## src/rtl/bcd_seq_pkg.sv

```systemverilog
// Shared definitions for the sequential binary-to-BCD converter:
// FSM state encodings, digit width and the digit-capacity check.
package bcd_seq_pkg;

   localparam int BCD_DIG_W = 4;

   typedef enum logic [1:0] {
      ST_IDLE  = 2'd0,
      ST_SHIFT = 2'd1,
      ST_DONE  = 2'd2
   } state_t;

   // True when DIG_NUM decimal digits can hold the largest magnitude the
   // converter can produce (2^bw-1 unsigned, 2^(bw-1) in signed mode).
   function automatic bit bcd_fits(input int bw, input int dig, input int signed_en);
      logic [127:0] pow10;
      logic [127:0] max_mag;
      pow10 = 128'd1;
      for (int i = 0; i < dig; i++) begin
         pow10 = pow10 * 128'd10;
      end
      if (signed_en != 0) begin
         max_mag = 128'd1 << (bw - 1);
      end else begin
         max_mag = (128'd1 << bw) - 128'd1;
      end
      return (pow10 > max_mag);
   endfunction

endpackage

```

## src/rtl/bcd_dabble_step.sv

```systemverilog
// One double-dabble step: add 3 to every BCD digit that is 5 or more, then
// shift the accumulator left by one, taking the next binary bit into bit 0.
module bcd_dabble_step
   import bcd_seq_pkg::*;
#(
   parameter int DIG_NUM = 3
) (
   input  logic [BCD_DIG_W*DIG_NUM-1:0] acc,
   input  logic                         bit_in,
   output logic [BCD_DIG_W*DIG_NUM-1:0] acc_out
);

   localparam int ACC_W = BCD_DIG_W * DIG_NUM;

   logic [ACC_W-1:0] corr;

   // Per-digit add-3 correction followed by the one-bit shift.
   always_comb begin
      corr = '0;
      for (int d = 0; d < DIG_NUM; d++) begin
         if (acc[d*BCD_DIG_W +: BCD_DIG_W] >= 4'd5) begin
            corr[d*BCD_DIG_W +: BCD_DIG_W] = acc[d*BCD_DIG_W +: BCD_DIG_W] + 4'd3;
         end else begin
            corr[d*BCD_DIG_W +: BCD_DIG_W] = acc[d*BCD_DIG_W +: BCD_DIG_W];
         end
      end
      acc_out = {corr[ACC_W-2:0], bit_in};
   end

endmodule

```

## src/rtl/bcd_seq.sv

```systemverilog
// Iterative binary-to-BCD converter, one double-dabble step per clock.
// Handshake: a word transfers on a rising edge where valid and ready are both
// high; ready/valid here decode the FSM state only, so neither output depends
// combinationally on i_valid or i_ready. Upstream must hold i_bin until o_ready.
module bcd_seq
   import bcd_seq_pkg::*;
#(
   parameter int BIN_WIDTH = 8,
   parameter int DIG_NUM   = 3,
   parameter int SIGNED_EN = 0
) (
   input  logic                         i_clk,
   input  logic                         i_rst,
   input  logic                         i_valid,
   output logic                         o_ready,
   input  logic [BIN_WIDTH-1:0]         i_bin,
   output logic                         o_valid,
   input  logic                         i_ready,
   output logic [BCD_DIG_W*DIG_NUM-1:0] o_bcd,
   output logic                         o_sign,
   output state_t                       o_dbg_state
);

   localparam int ACC_W = BCD_DIG_W * DIG_NUM;
   localparam int CNT_W = $clog2(BIN_WIDTH + 1);

   generate
      if (!bcd_fits(BIN_WIDTH, DIG_NUM, SIGNED_EN)) begin : g_cap_err
         $error("bcd_seq: DIG_NUM too small for the largest BIN_WIDTH magnitude");
      end
   endgenerate

   state_t               state_q;
   state_t               state_nxt;
   logic [BIN_WIDTH-1:0] bin_q;
   logic [ACC_W-1:0]     acc_q;
   logic [ACC_W-1:0]     acc_nxt;
   logic [CNT_W-1:0]     cnt_q;
   logic                 sign_q;
   logic [ACC_W-1:0]     bcd_q;
   logic                 sign_out_q;

   logic                 accept;
   logic                 last_step;
   logic                 in_neg;
   logic [BIN_WIDTH-1:0] in_mag;

   assign accept    = (state_q == ST_IDLE) && i_valid;
   assign last_step = (state_q == ST_SHIFT) && (cnt_q == CNT_W'(1));

   // Negative inputs are converted to their magnitude; the most negative value
   // negates to 2^(BIN_WIDTH-1), which still fits as an unsigned word.
   assign in_neg = (SIGNED_EN != 0) && i_bin[BIN_WIDTH-1];
   assign in_mag = in_neg ? ((~i_bin) + {{(BIN_WIDTH-1){1'b0}}, 1'b1}) : i_bin;

   bcd_dabble_step #(
      .DIG_NUM (DIG_NUM)
   ) u_step (
      .acc     (acc_q),
      .bit_in  (bin_q[BIN_WIDTH-1]),
      .acc_out (acc_nxt)
   );

   // State register.
   always_ff @(posedge i_clk) begin
      if (i_rst) begin
         state_q <= ST_IDLE;
      end else begin
         state_q <= state_nxt;
      end
   end

   // Next-state decode: IDLE -> SHIFT on accept, SHIFT -> DONE on the last
   // step, DONE -> IDLE when downstream takes the result.
   always_comb begin
      state_nxt = state_q;
      case (state_q)
         ST_IDLE:  if (i_valid)   state_nxt = ST_SHIFT;
         ST_SHIFT: if (last_step) state_nxt = ST_DONE;
         ST_DONE:  if (i_ready)   state_nxt = ST_IDLE;
         default:  state_nxt = ST_IDLE;
      endcase
   end

   // Datapath: load on accept, one shift/add-3 per SHIFT cycle, capture the
   // finished accumulator and sign into the output registers on the last step.
   always_ff @(posedge i_clk) begin
      if (i_rst) begin
         bin_q      <= '0;
         acc_q      <= '0;
         cnt_q      <= '0;
         sign_q     <= 1'b0;
         bcd_q      <= '0;
         sign_out_q <= 1'b0;
      end else if (accept) begin
         bin_q  <= in_mag;
         acc_q  <= '0;
         cnt_q  <= CNT_W'(BIN_WIDTH);
         sign_q <= in_neg;
      end else if (state_q == ST_SHIFT) begin
         bin_q <= {bin_q[BIN_WIDTH-2:0], 1'b0};
         acc_q <= acc_nxt;
         cnt_q <= cnt_q - CNT_W'(1);
         if (last_step) begin
            bcd_q      <= acc_nxt;
            sign_out_q <= sign_q;
         end
      end
   end

   assign o_ready     = (state_q == ST_IDLE);
   assign o_valid     = (state_q == ST_DONE);
   assign o_bcd       = bcd_q;
   assign o_sign      = (SIGNED_EN != 0) ? sign_out_q : 1'b0;
   assign o_dbg_state = state_q;

endmodule

```

## config.mk

```make
export PLATFORM = asap7
export DESIGN_NAME = bcd_seq
export DESIGN_NICKNAME = d
export VERILOG_FILES = /design/src/rtl/bcd_seq_pkg.sv /design/src/rtl/bcd_dabble_step.sv /design/src/rtl/bcd_seq.sv
export SDC_FILE = /design/constraint.sdc
export NUM_CORES = 1
export LEC_CHECK = 0
export ABC_AREA = 1
export BUFFER_PORTS_ARGS = -buffer_cell BUFx4_ASAP7_75t_R
export CAP_MARGIN = 20
export CORE_ASPECT_RATIO = 0.5
export CORE_MARGIN = 1.2
export CORE_UTILIZATION = 30
export CORNER = TC
export CTS_CLUSTER_DIAMETER = 8
export CTS_CLUSTER_SIZE = 10
export DETAILED_ROUTE_END_ITERATION = 10
export PLACE_DENSITY = 0.49
export SLEW_MARGIN = 20
export SYNTH_ARGS = -nofsm -noshare
export SYNTH_HDL_FRONTEND = slang
export SYNTH_SLANG_ARGS = --single-unit
```

## constraint.sdc

```tcl
# times in ps, capacitances in fF
create_clock -name i_clk -period 410 [get_ports i_clk]
set_clock_uncertainty 15 [all_clocks]
set_input_delay 20.5 -clock i_clk [delete_from_list [all_inputs] [get_ports i_clk]]
set_output_delay 20.5 -clock i_clk [all_outputs]
set_load 10 [all_outputs]
```

==> results of run 1 <==
==> placed cells by master, fill, tap and decap left out, types with 8 or more instances in the layout <==
master | synthesis | final
AOI22x1 | 8 | 8
NOR2x2 | 10 | 10
BUFx2 | 4 | 27
INVx1 | 39 | 39
DFFHQNx1 | 38 | 38
AO21x1 | 13 | 13
NOR2x1 | 22 | 22
NAND2x1 | 14 | 14
BUFx4 | 0 | 32
AOI21x1 | 33 | 33
OAI21x1 | 15 | 15
==> state kept, by name, summed over array words and instances, names as in the netlist <==
name         flops
acc_q           12
bin_q            8
cnt_q            4
o_bcd           12
o_dbg_state      2
==> per-stage QoR <==
step | utilization | instances | power, mW
after global placement | 0.3397 | 310 | 0.1777
after CTS | 0.3672 | 344 | 0.2560
final | 0.3672 | 344 | 0.2537
after floorplan | - | 243 | 0.1721
after detailed placement | 0.3397 | 310 | 0.1779
after global routing | 0.3672 | 344 | 0.2625
==> metal layers <==
| layer | track usage | part of all wire | vias up |
|---|---|---|---|
| M2 | 0.1018 | 0.46 | 1062 |
| M4 | 0.01793 | 0.054 | 21 |
| M5 | 0.01385 | 0.031 | 0 |
| M6 | 0 | 0 | 0 |
| M7 | 0 | 0 | - |
| M3 | 0.07666 | 0.46 | 62 |
| M1 | - | - | 860 |
==> how the worst min path moves through the flow <==
stage               startpoint                           to  slack (ps)  depth (start not counted)
floorplan             i_bin[0]        bin_q[0]$_SDFFE_PP0P_          10                          2
global placement      i_bin[0]        bin_q[0]$_SDFFE_PP0P_          37                          3
detailed placement    i_bin[0]        bin_q[0]$_SDFFE_PP0P_          37                          3
CTS                      i_rst        cnt_q[3]$_SDFFE_PP0P_         0.9                          3
global route             i_rst  o_dbg_state[0]$_SDFFE_PP0P_           3                          3
finish                   i_rst  o_dbg_state[0]$_SDFFE_PP0P_           3                          3
==> cell usage after synthesis, drive strengths merged (4+ instances only) <==
master / instances / area (sq um)
INV: 44 / 2.129
DFFHQN: 38 / 11.08
AOI21: 33 / 3.849
NOR2: 32 / 3.383
OAI21: 15 / 1.750
BUF: 14 / 1.837
NAND2: 14 / 1.225
AO21: 13 / 1.137
AOI22: 8 / 1.166
NOR3: 8 / 1.545
OA21: 6 / 0.6124
XOR2: 5 / 0.8019
AND3: 4 / 0.3499
NAND3: 4 / 0.7727
==> logic make-up after synthesis <==
group                     Yosys count
buffers and inverters              58
and+or+nand+nor                    66
AOI/OAI and AO/OA                  75
DFF                                38
other                               1
xor gates and xnor gates            5
==> worst register-to-register path, delay by kind of cell, from the launching register on <==
kind | cells | stage delay [ps]
buffers and inverters | 1 | 20
flip-flops | 1 | 97
AND/OR/NAND/NOR | 4 | 176
==> final cells by class <==
| type | count | area (sq um) |
|---|---|---|
| multi-input cells | 146 | 16.94 |
| flip-flops and latches | 38 | 11.08 |
| tie cells | 1 | 0.04374 |
| fillers | 488 | 64.53 |
| inverters | 44 | 2.129 |
| well taps | 52 | 1.516 |
| clock buffers | 8 | 0.9040 |
| repair buffers | 55 | 4.826 |
==> what timing repair did <==
action                                 CTS  global route
setup buffers                            0             0
endpoints found under the hold margin   12             0
hold buffers                            26             0
==> power by group through the flow <==
stage	Clock (mW)	Sequential, mW	Combinational, mW
6_report	0.0762	0.122	0.0557
5_1_grt	0.0817	0.122	0.0587
4_1_cts	0.0783	0.122	0.0559
3_5_place_dp	0	0.126	0.0515
3_3_place_gp	0	0.126	0.0513
2_1_floorplan	0	0.125	0.0470
==> metrics, run 1 <==
Top delay family on crit path=simple AND/OR/NAND/NOR gates; slack of the critical path=89.12 ps; M3 Routed Length=247 um; power per cell area=6775 nW/um^2; # Max-Cap Violations=0; Detail Placement HPWL=397.4 um; root buf cell=BUFx4; total gr overflow=0; synthesized net count=255; fin area=37.44 sq um; largest net degree at the start of global routing=24; Finish-stage setup viols=0; Die H=9.707 um; Post-Synthesis Cells=243; drt first pass iters=2; switching share of power=0.3018; yosys warns=1; vias in the first global route=1979; Seq pwr share=0.480; # DRC=0; die area=165.1 sq um; H-tree levels=2; Reg2Reg Capture Point=o_bcd[9]$_SDFFE_PP0P_; main combinational cell family by area after synthesis=compound AO/OA/AOI/OAI gates; CP bufs+invs=1; Worst-Skew Late Latency=56 ps; Longest Clk Path Bufs=2; Worst-path clk slew=24 ps; post-place setup slack=88.76 ps; cts repair resizes=0; XOR/XNOR Fraction of Synth Area=0.02503; n_diodes=0; Final nets=303; final-report hold violation count=0; Leak=34.83 nW; Comb power frac=0.219; CTS tree=built; Tcrit/Tclk final=0.7826; Rel. slew slack=0.5708; Seq/Total Area, Yosys=0.3459; crit path cell chain=INVx8 > NOR2x2 > NAND3x2 > NOR3x1 > NOR2x2; number of synthesized register bits=38; crit path DAT=350 ps; Critical Path End=o_bcd[9]$_SDFFE_PP0P_; antenna-violating nets left=0; final hold slack=2.759 ps; outcome=completed; critical setup path kind=register to register; final WL=541 um; PortBufs=27; Post-Route Setup TNS=0 ps; post-synthesis adder-cell area fraction=0; Slew @ Worst Pin=137.3 ps; Setup crit end kind=register; cells on worst reg2reg path=5; critical path peak fanout=20; Critical Path RT=439 ps; Placed Area=34.64 sq um; Slowest cell on crit path=DFFHQNx1; reg2reg setup slack=89 ps; Unique masters post-synth=27; area fraction in compound gates after synthesis=0.2658; clk sinks=38; CTS buffer count=5; min Tclk post-route=320.9 ps; unrepaired setup endpoints after global routing=no; Max Freq=3.116 GHz; Pint=0.1771 mW; core area=102.0 sq um; WL M2=247 um; Clock power frac=0.301; vias=2005; Sw Pwr=0.07657 mW; instance count on the critical path=5; largest stage delay on the critical path=97 ps; peak supply drop=1.545 mV; CP startpoint kind=register; vias per cell=5.828; crit-path most repeated cell=NOR2x2; asr flop ratio synth=0; IO Pins=29; post-synthesis cell area=32.03 sq um; fraction of layout cells with a size suffix above 1=0.3288; total track usage=0.04298; GP Congestion=0.5287; # rows=26; ys flop type=DFFHQNx1; FF-to-FF Start=o_dbg_state[1]$_SDFFE_PP0P_; Slew Viols, Final=0; DRT iter0 DRCs=38; synthesized area per cell=0.1318 sq um; simple-gate portion of the synthesized area=0.2381; hold crit path type=primary input to register; Area Overhead vs Synth=16.89%; global-route wire length before repair=917 um; die width=17.01 um; critical path startpoint=o_dbg_state[1]$_SDFFE_PP0P_; routed len/inst=1.573 um; Initial Utilization=0.3141; Detail Route M4 WL=29 um
Note: power is estimated with default switching activity, not from simulation.
==> run 2: changes to the inputs <==
clock period = 320 ps   (was 410 ps; I/O delays follow)
==> metrics, run 2 (synthesized netlist as in run 1, its figures left out) <==
unrepaired setup endpoints after global routing=no; post-place setup slack=53.77 ps (-34.99 ps); Area Overhead vs Synth=17.98%; total gr overflow=0 (unchanged); CTS buffer count=5 (unchanged); cts repair resizes=0 (unchanged); Slew Viols, Final=0 (unchanged); Setup crit end kind=output pin; Rel. slew slack=0.6967 (+0.1259); outcome=completed; Detail Placement HPWL=409.5 um (+3.0%); vias per cell=5.868 (+0.68%); most frequent cells in the layout=39 x INVx1, 38 x DFFHQNx1, 33 x AOI21x1; reg2reg setup slack=53 ps (-36 ps); antenna-violating nets left=0 (unchanged); vias=2048 (+2.1%); fraction of layout cells with a size suffix above 1=0.3401 (+0.01130); root buf cell=BUFx4; cells on worst reg2reg path=6 (+1); Filler cells=493 (+1.0%); largest net degree at the start of global routing=31 (+29%); most common cell after layout, fill and taps aside=INVx1; Slew @ Worst Pin=97.05 ps (-40.29 ps); Die H=9.707 um (unchanged); critical path peak fanout=6 (-70%); vias in the first global route=2032 (+2.7%); Post-Route Setup TNS=0 ps (unchanged); routed len/inst=1.570 um (-0.16%); # rows=26 (unchanged); n_diodes=0 (unchanged); worst hold path stage count=5 (+2); Critical Path RT=289 ps (-150 ps); min Tclk post-route=271.8 ps; Worst-path clk slew=24 ps (about the same); H-tree levels=2 (unchanged); IO Pins=29 (unchanged); die width=17.01 um (unchanged); Max Freq=3.680 GHz; critical setup path kind=register to output pin; final WL=548 um (+1.3%); DRT iter0 DRCs=17 (-55%); Tcrit/Tclk final=0.8493; Hold Buf Count CTS=28 (+7.7%); global-route wire length before repair=939 um (+2.4%); Post-CTS Repair Setup Buffers=0 (unchanged); core area=102.0 sq um (unchanged); final-report hold violation count=0 (unchanged); total track usage=0.04381 (+0.0008290); peak supply drop=1.735 mV (+12%); die area=165.1 sq um (unchanged); Leak=35.54 nW (+2.0%); slack of the critical path=48.24 ps (-40.88 ps); # Max-Cap Violations=0 (unchanged); power per cell area=8258 nW/um^2 (+22%); Finish-stage setup viols=0 (unchanged); GP Congestion=0.5400 (+2.1%); hold endpoint=o_dbg_state[1]$_SDFFE_PP0P_; Final nets=309 (+2.0%); drt first pass iters=3 (+1); Worst-Skew Late Latency=56 ps (about the same); Initial Utilization=0.3141 (unchanged); CTS tree=built; CP startpoint kind=register; hold crit path type=primary input to register; # DRC=0 (unchanged); Longest Clk Path Bufs=2 (unchanged); Reg2Reg Capture Point=bin_q[0]$_SDFFE_PP0P_; Hold Path Origin=i_ready; clk sinks=38 (unchanged); PortBufs=27 (unchanged); FF-to-FF Start=o_dbg_state[1]$_SDFFE_PP0P_; crit path DAT=241 ps (-109 ps)
run 2: worst max path at each step:
| stage | endpoint | startpoint | cells after the start |
|---|---|---|---|
| 2_1_floorplan | bin_q[0]$_SDFFE_PP0P_ | o_dbg_state[0]$_SDFFE_PP0P_ | 4 |
| 4_1_cts | o_ready | o_dbg_state[1]$_SDFFE_PP0P_ | 3 |
| 6_report | o_ready | o_dbg_state[1]$_SDFFE_PP0P_ | 3 |
| 3_5_place_dp | cnt_q[3]$_SDFFE_PP0P_ | o_dbg_state[1]$_SDFFE_PP0P_ | 6 |
| 5_1_grt | o_ready | o_dbg_state[1]$_SDFFE_PP0P_ | 3 |
| 3_3_place_gp | cnt_q[3]$_SDFFE_PP0P_ | o_dbg_state[1]$_SDFFE_PP0P_ | 6 |
run 2: area by class of cell:
class	instances	area (sq um)	area share
repair buffers	61	5.380	0.1424
clock buffers	6	0.6269	0.01659
clock inverters	1	0.07290	0.001929
inverters	44	2.129	0.05633
well taps	52	1.516	0.04012
tie cells	1	0.04374	0.001157
multi-input cells	146	16.94	0.4483
flip-flops and latches	38	11.08	0.2932
run 2: through the flow:
step | std cells | power, mW | utilization | hold WS, ps | area [sq um]
2_1_floorplan | 243 | 0.2205 | - | 5.333 | 32.03
3_3_place_gp | 314 | 0.2285 | 0.3437 | 32.19 | 35.05
3_5_place_dp | 314 | 0.2290 | 0.3437 | 32.51 | 35.05
4_1_cts | 349 | 0.3150 | 0.3706 | 4.704 | 37.79
5_1_grt | 349 | 0.3233 | 0.3706 | 6.819 | 37.79
6_report | 349 | 0.3121 | 0.3706 | 5.683 | 37.79
run 2: routing by layer:
| metal | up-vias | GRT usage | wire length, um |
|---|---|---|---|
| M6 | 0 | 0 | 0 |
| M2 | 1101 | 0.1012 | 248 |
| M7 | - | 0 | 0 |
| M5 | 0 | 0.01336 | 17 |
| M1 | 871 | - | - |
| M3 | 55 | 0.08160 | 256 |
| M4 | 21 | 0.01721 | 25 |
run 2: power by group:
part / switching [mW] / leakage, nW / total [mW] / internal (mW)
Clock: 0.0479 / 0.810 / 0.0833 / 0.0354
Sequential: 0.00625 / 8.42 / 0.156 / 0.150
Combinational: 0.0446 / 26.3 / 0.0728 / 0.0282
run 2: critical path, cell delays in order (launching register included):
cell,delay [ps]
DFFHQNx1,87
BUFx3,39
AND2x2,22
BUFx4,35
==> run 3: changes to the inputs <==
ABC_AREA = 0   (was 1)
clock period = 275 ps   (was 320 ps; I/O delays follow)
==> metrics, run 3 <==
Post-Synthesis Cells=233 (-4.1%); Slew @ Worst Pin=82.05 ps (-15.00 ps); worst hold path stage count=5 (unchanged); Leak=35.25 nW (-0.84%); Initial Utilization=0.3079 (-0.006198); final WL=584 um (+6.6%); reg2reg setup slack=9 ps (-44 ps); Critical Path RT=313 ps (+24 ps); dpl cells=304 (-3.2%); FF/Latch Area=11.10 sq um (+0.13%); outcome=completed; Hold Path Origin=i_ready; Post-Route Setup TNS=0 ps (unchanged); clk sinks=38 (unchanged); largest stage delay on the critical path=78 ps (-9 ps); post-place setup slack=8.173 ps (-45.60 ps); final-report hold violation count=0 (unchanged); Final Util=0.3700 (-0.0005640); # Max-Cap Violations=0 (unchanged); Filler cells=470 (-4.7%); Max Freq=3.755 GHz; Slowest cell on crit path=OR5x2; peak supply drop=2.281 mV (+31%); synthesized net count=245 (-3.9%); Tcrit/Tclk final=0.9684; Area Overhead vs Synth=20.17%; top-count cell post-synth=DFFHQNx1; slack of the critical path=8.702 ps (-39.54 ps); Rel. slew slack=0.7436 (+0.04688); switching share of power=0.2752 (-0.04124); DRT iter0 DRCs=34 (+17); fraction of layout cells with a size suffix above 1=0.4203 (+0.08022); GP Congestion=0.5331 (-1.3%); critical setup path kind=register to register; PortBufs=27 (unchanged); Detail Placement HPWL=406.1 um (-0.83%); global-route wire length before repair=943 um (+0.43%); core area=92.95 sq um (-8.9%); critical path peak fanout=12 (+6); Worst-Skew Late Latency=57 ps (about the same); power per cell area=10880 nW/um^2 (+32%); Comb power frac=0.187 (-0.046); Sw Pwr=0.1029 mW (+4.3%); IO Pins=29 (unchanged); WL M2=265 um (+6.9%); n_diodes=0 (unchanged); vias per cell=6.598 (+12%); Unique masters post-synth=27 (unchanged); CTS buffer count=5 (unchanged); # rows=25 (-3.8%); total gr overflow=0 (unchanged); hold endpoint=o_dbg_state[1]$_SDFFE_PP0P_; Setup crit end kind=register; Longest Clk Path Bufs=2 (unchanged); Placed Area=32.29 sq um (-7.9%); CTS tree=built; Detail Route M4 WL=41 um (+64%); Seq/Total Area, Yosys=0.3872 (+0.04124); largest net degree at the start of global routing=17 (-45%); root buf cell=BUFx4; vias=2151 (+5.0%); largest area contributor in the netlist=DFFHQNx1; Slew Viols, Final=0 (unchanged); Final nets=287 (-7.1%); FF-to-FF Start=o_dbg_state[1]$_SDFFE_PP0P_; Post-Layout Cell Count=326 (-6.6%); Finish-stage setup viols=0 (unchanged); Reg2Reg Capture Point=o_bcd[11]$_SDFFE_PP0P_; min Tclk post-route=266.3 ps; number of synthesized register bits=38 (unchanged); Worst-path clk slew=23 ps (about the same); crit path DAT=304 ps (+64 ps); main area contributors after synthesis=DFFHQNx1 39%, OA211x2 6.5%, NAND2x1 5.5%; asr flop ratio synth=0 (unchanged); post-synthesis cell area=28.62 sq um (-11%); CP startpoint kind=register; fin area=34.39 sq um (-9.0%); M3 Routed Length=254 um (-0.78%); routed len/inst=1.791 um (+14%); antenna-violating nets left=0 (unchanged); yosys warns=1 (unchanged); die width=16.21 um (-4.7%); # DRC=0 (unchanged); die area=150.9 sq um (-8.6%); Clock power frac=0.330 (+0.063); cells on worst reg2reg path=5 (-1); H-tree levels=2 (unchanged); most frequent cells in the layout=37 x DFFHQNx1, 32 x BUFx4, 30 x INVx1; unrepaired setup endpoints after global routing=no; Pint=0.2711 mW (+27%); Seq pwr share=0.483 (-0.017); vias in the first global route=1991 (-2.0%); final hold slack=2.374 ps (-3.309 ps); Design Power=0.3741 mW (+20%); total track usage=0.04879 (+0.004981); Post-synth top cells=38 x DFFHQNx1, 30 x INVx1, 18 x NAND2x1; hold crit path type=primary input to register; Die H=9.307 um (-4.1%); post-synth top area share=0.3872 (+0.04124); Multi-input gate area=14.39 sq um (-15%); crit path cell chain=BUFx6f > INVx8 > OR5x2 > OR3x1 > OA211x2; ys flop type=DFFHQNx1; drt first pass iters=2 (-1); most common cell after layout, fill and taps aside=DFFHQNx1; synthesized area per cell=0.1228 sq um (-6.8%)
==> run 3: cell count changes in the layout (fill, tap and decap cells not counted), moves of 8 or more <==
cell / before / now
AND2x2: 3 / 12
AND3x1: 4 / 15
AOI21x1: 33 / 10
AOI22x1: 8 / 0
BUFx2: 28 / 13
INVx1: 39 / 30
NOR2x1: 22 / 4
NOR2x2: 10 / 0
OA211x2: 0 / 16
OA21x2: 6 / 15
OAI21x1: 15 / 5
OR3x1: 0 / 13
==> run 3: final cells by class <==
type | instances | area share
repair buffers | 53 | 0.1424
inverters | 32 | 0.04409
multi-input cells | 144 | 0.4184
tie cells | 1 | 0.001272
flip-flops and latches | 38 | 0.3226
clock buffers | 7 | 0.02671
clock inverters | 1 | 0.002120
well taps | 50 | 0.04239
==> run 3: worst max-delay path: cells and delay by family (launching register included) <==
| family | cells | cell delay, ps |
|---|---|---|
| buffers and inverters | 2 | 31 |
| and+or+nand+nor | 2 | 116 |
| DFF | 1 | 63 |
| AOI/OAI and AO/OA | 1 | 35 |
==> run 3: cells by family (layout without fill, tap and decap cells) <==
family / after synthesis / in the layout / share of synthesized area
compound gates: 67 / 67 / 0.2573
xor+xnor: 2 / 2 / 0.01121
buf+inv: 50 / 93 / 0.1085
flops: 38 / 38 / 0.3872
other cells: 1 / 1 / 0.001528
simple gates: 75 / 75 / 0.2343
==> run 3: what timing repair did <==
item / CTS / global route
setup buffers: 1 / 0
endpoints found under the setup margin: 1 / 0
endpoints found under the hold margin: 16 / 0
gates resized for setup: 1 / 0
hold buffers: 13 / 0
==> run 3: layer usage <==
layer	share of wire	vias to the layer above	track usage
M3	0.43	98	0.08680
M6	0	0	0
M5	0.039	0	0.01805
M2	0.45	1153	0.1167
M1	-	873	-
M4	0.070	27	0.01654
M7	0	-	0
==> run 3: worst max-delay path by stage <==
stage,from,to,slack [ps],cells past startpoint
2_1_floorplan,o_dbg_state[1]$_SDFFE_PP0P_,o_bcd[10]$_SDFFE_PP0P_,19,6
3_3_place_gp,o_dbg_state[1]$_SDFFE_PP0P_,o_bcd[11]$_SDFFE_PP0P_,12,4
3_5_place_dp,o_dbg_state[1]$_SDFFE_PP0P_,o_bcd[5]$_SDFFE_PP0P_,8,4
4_1_cts,o_dbg_state[1]$_SDFFE_PP0P_,o_bcd[11]$_SDFFE_PP0P_,9,5
5_1_grt,o_dbg_state[1]$_SDFFE_PP0P_,o_bcd[11]$_SDFFE_PP0P_,1,5
6_report,o_dbg_state[1]$_SDFFE_PP0P_,o_bcd[11]$_SDFFE_PP0P_,9,5
==> run 3: power by group through the flow <==
stage	registers, mW	logic [mW]	clock network [mW]
final	0.181	0.0700	0.124
after global routing	0.181	0.0735	0.130
after CTS	0.181	0.0704	0.125
after detailed placement	0.188	0.0670	0
after global placement	0.188	0.0670	0
after floorplan	0.184	0.0566	0
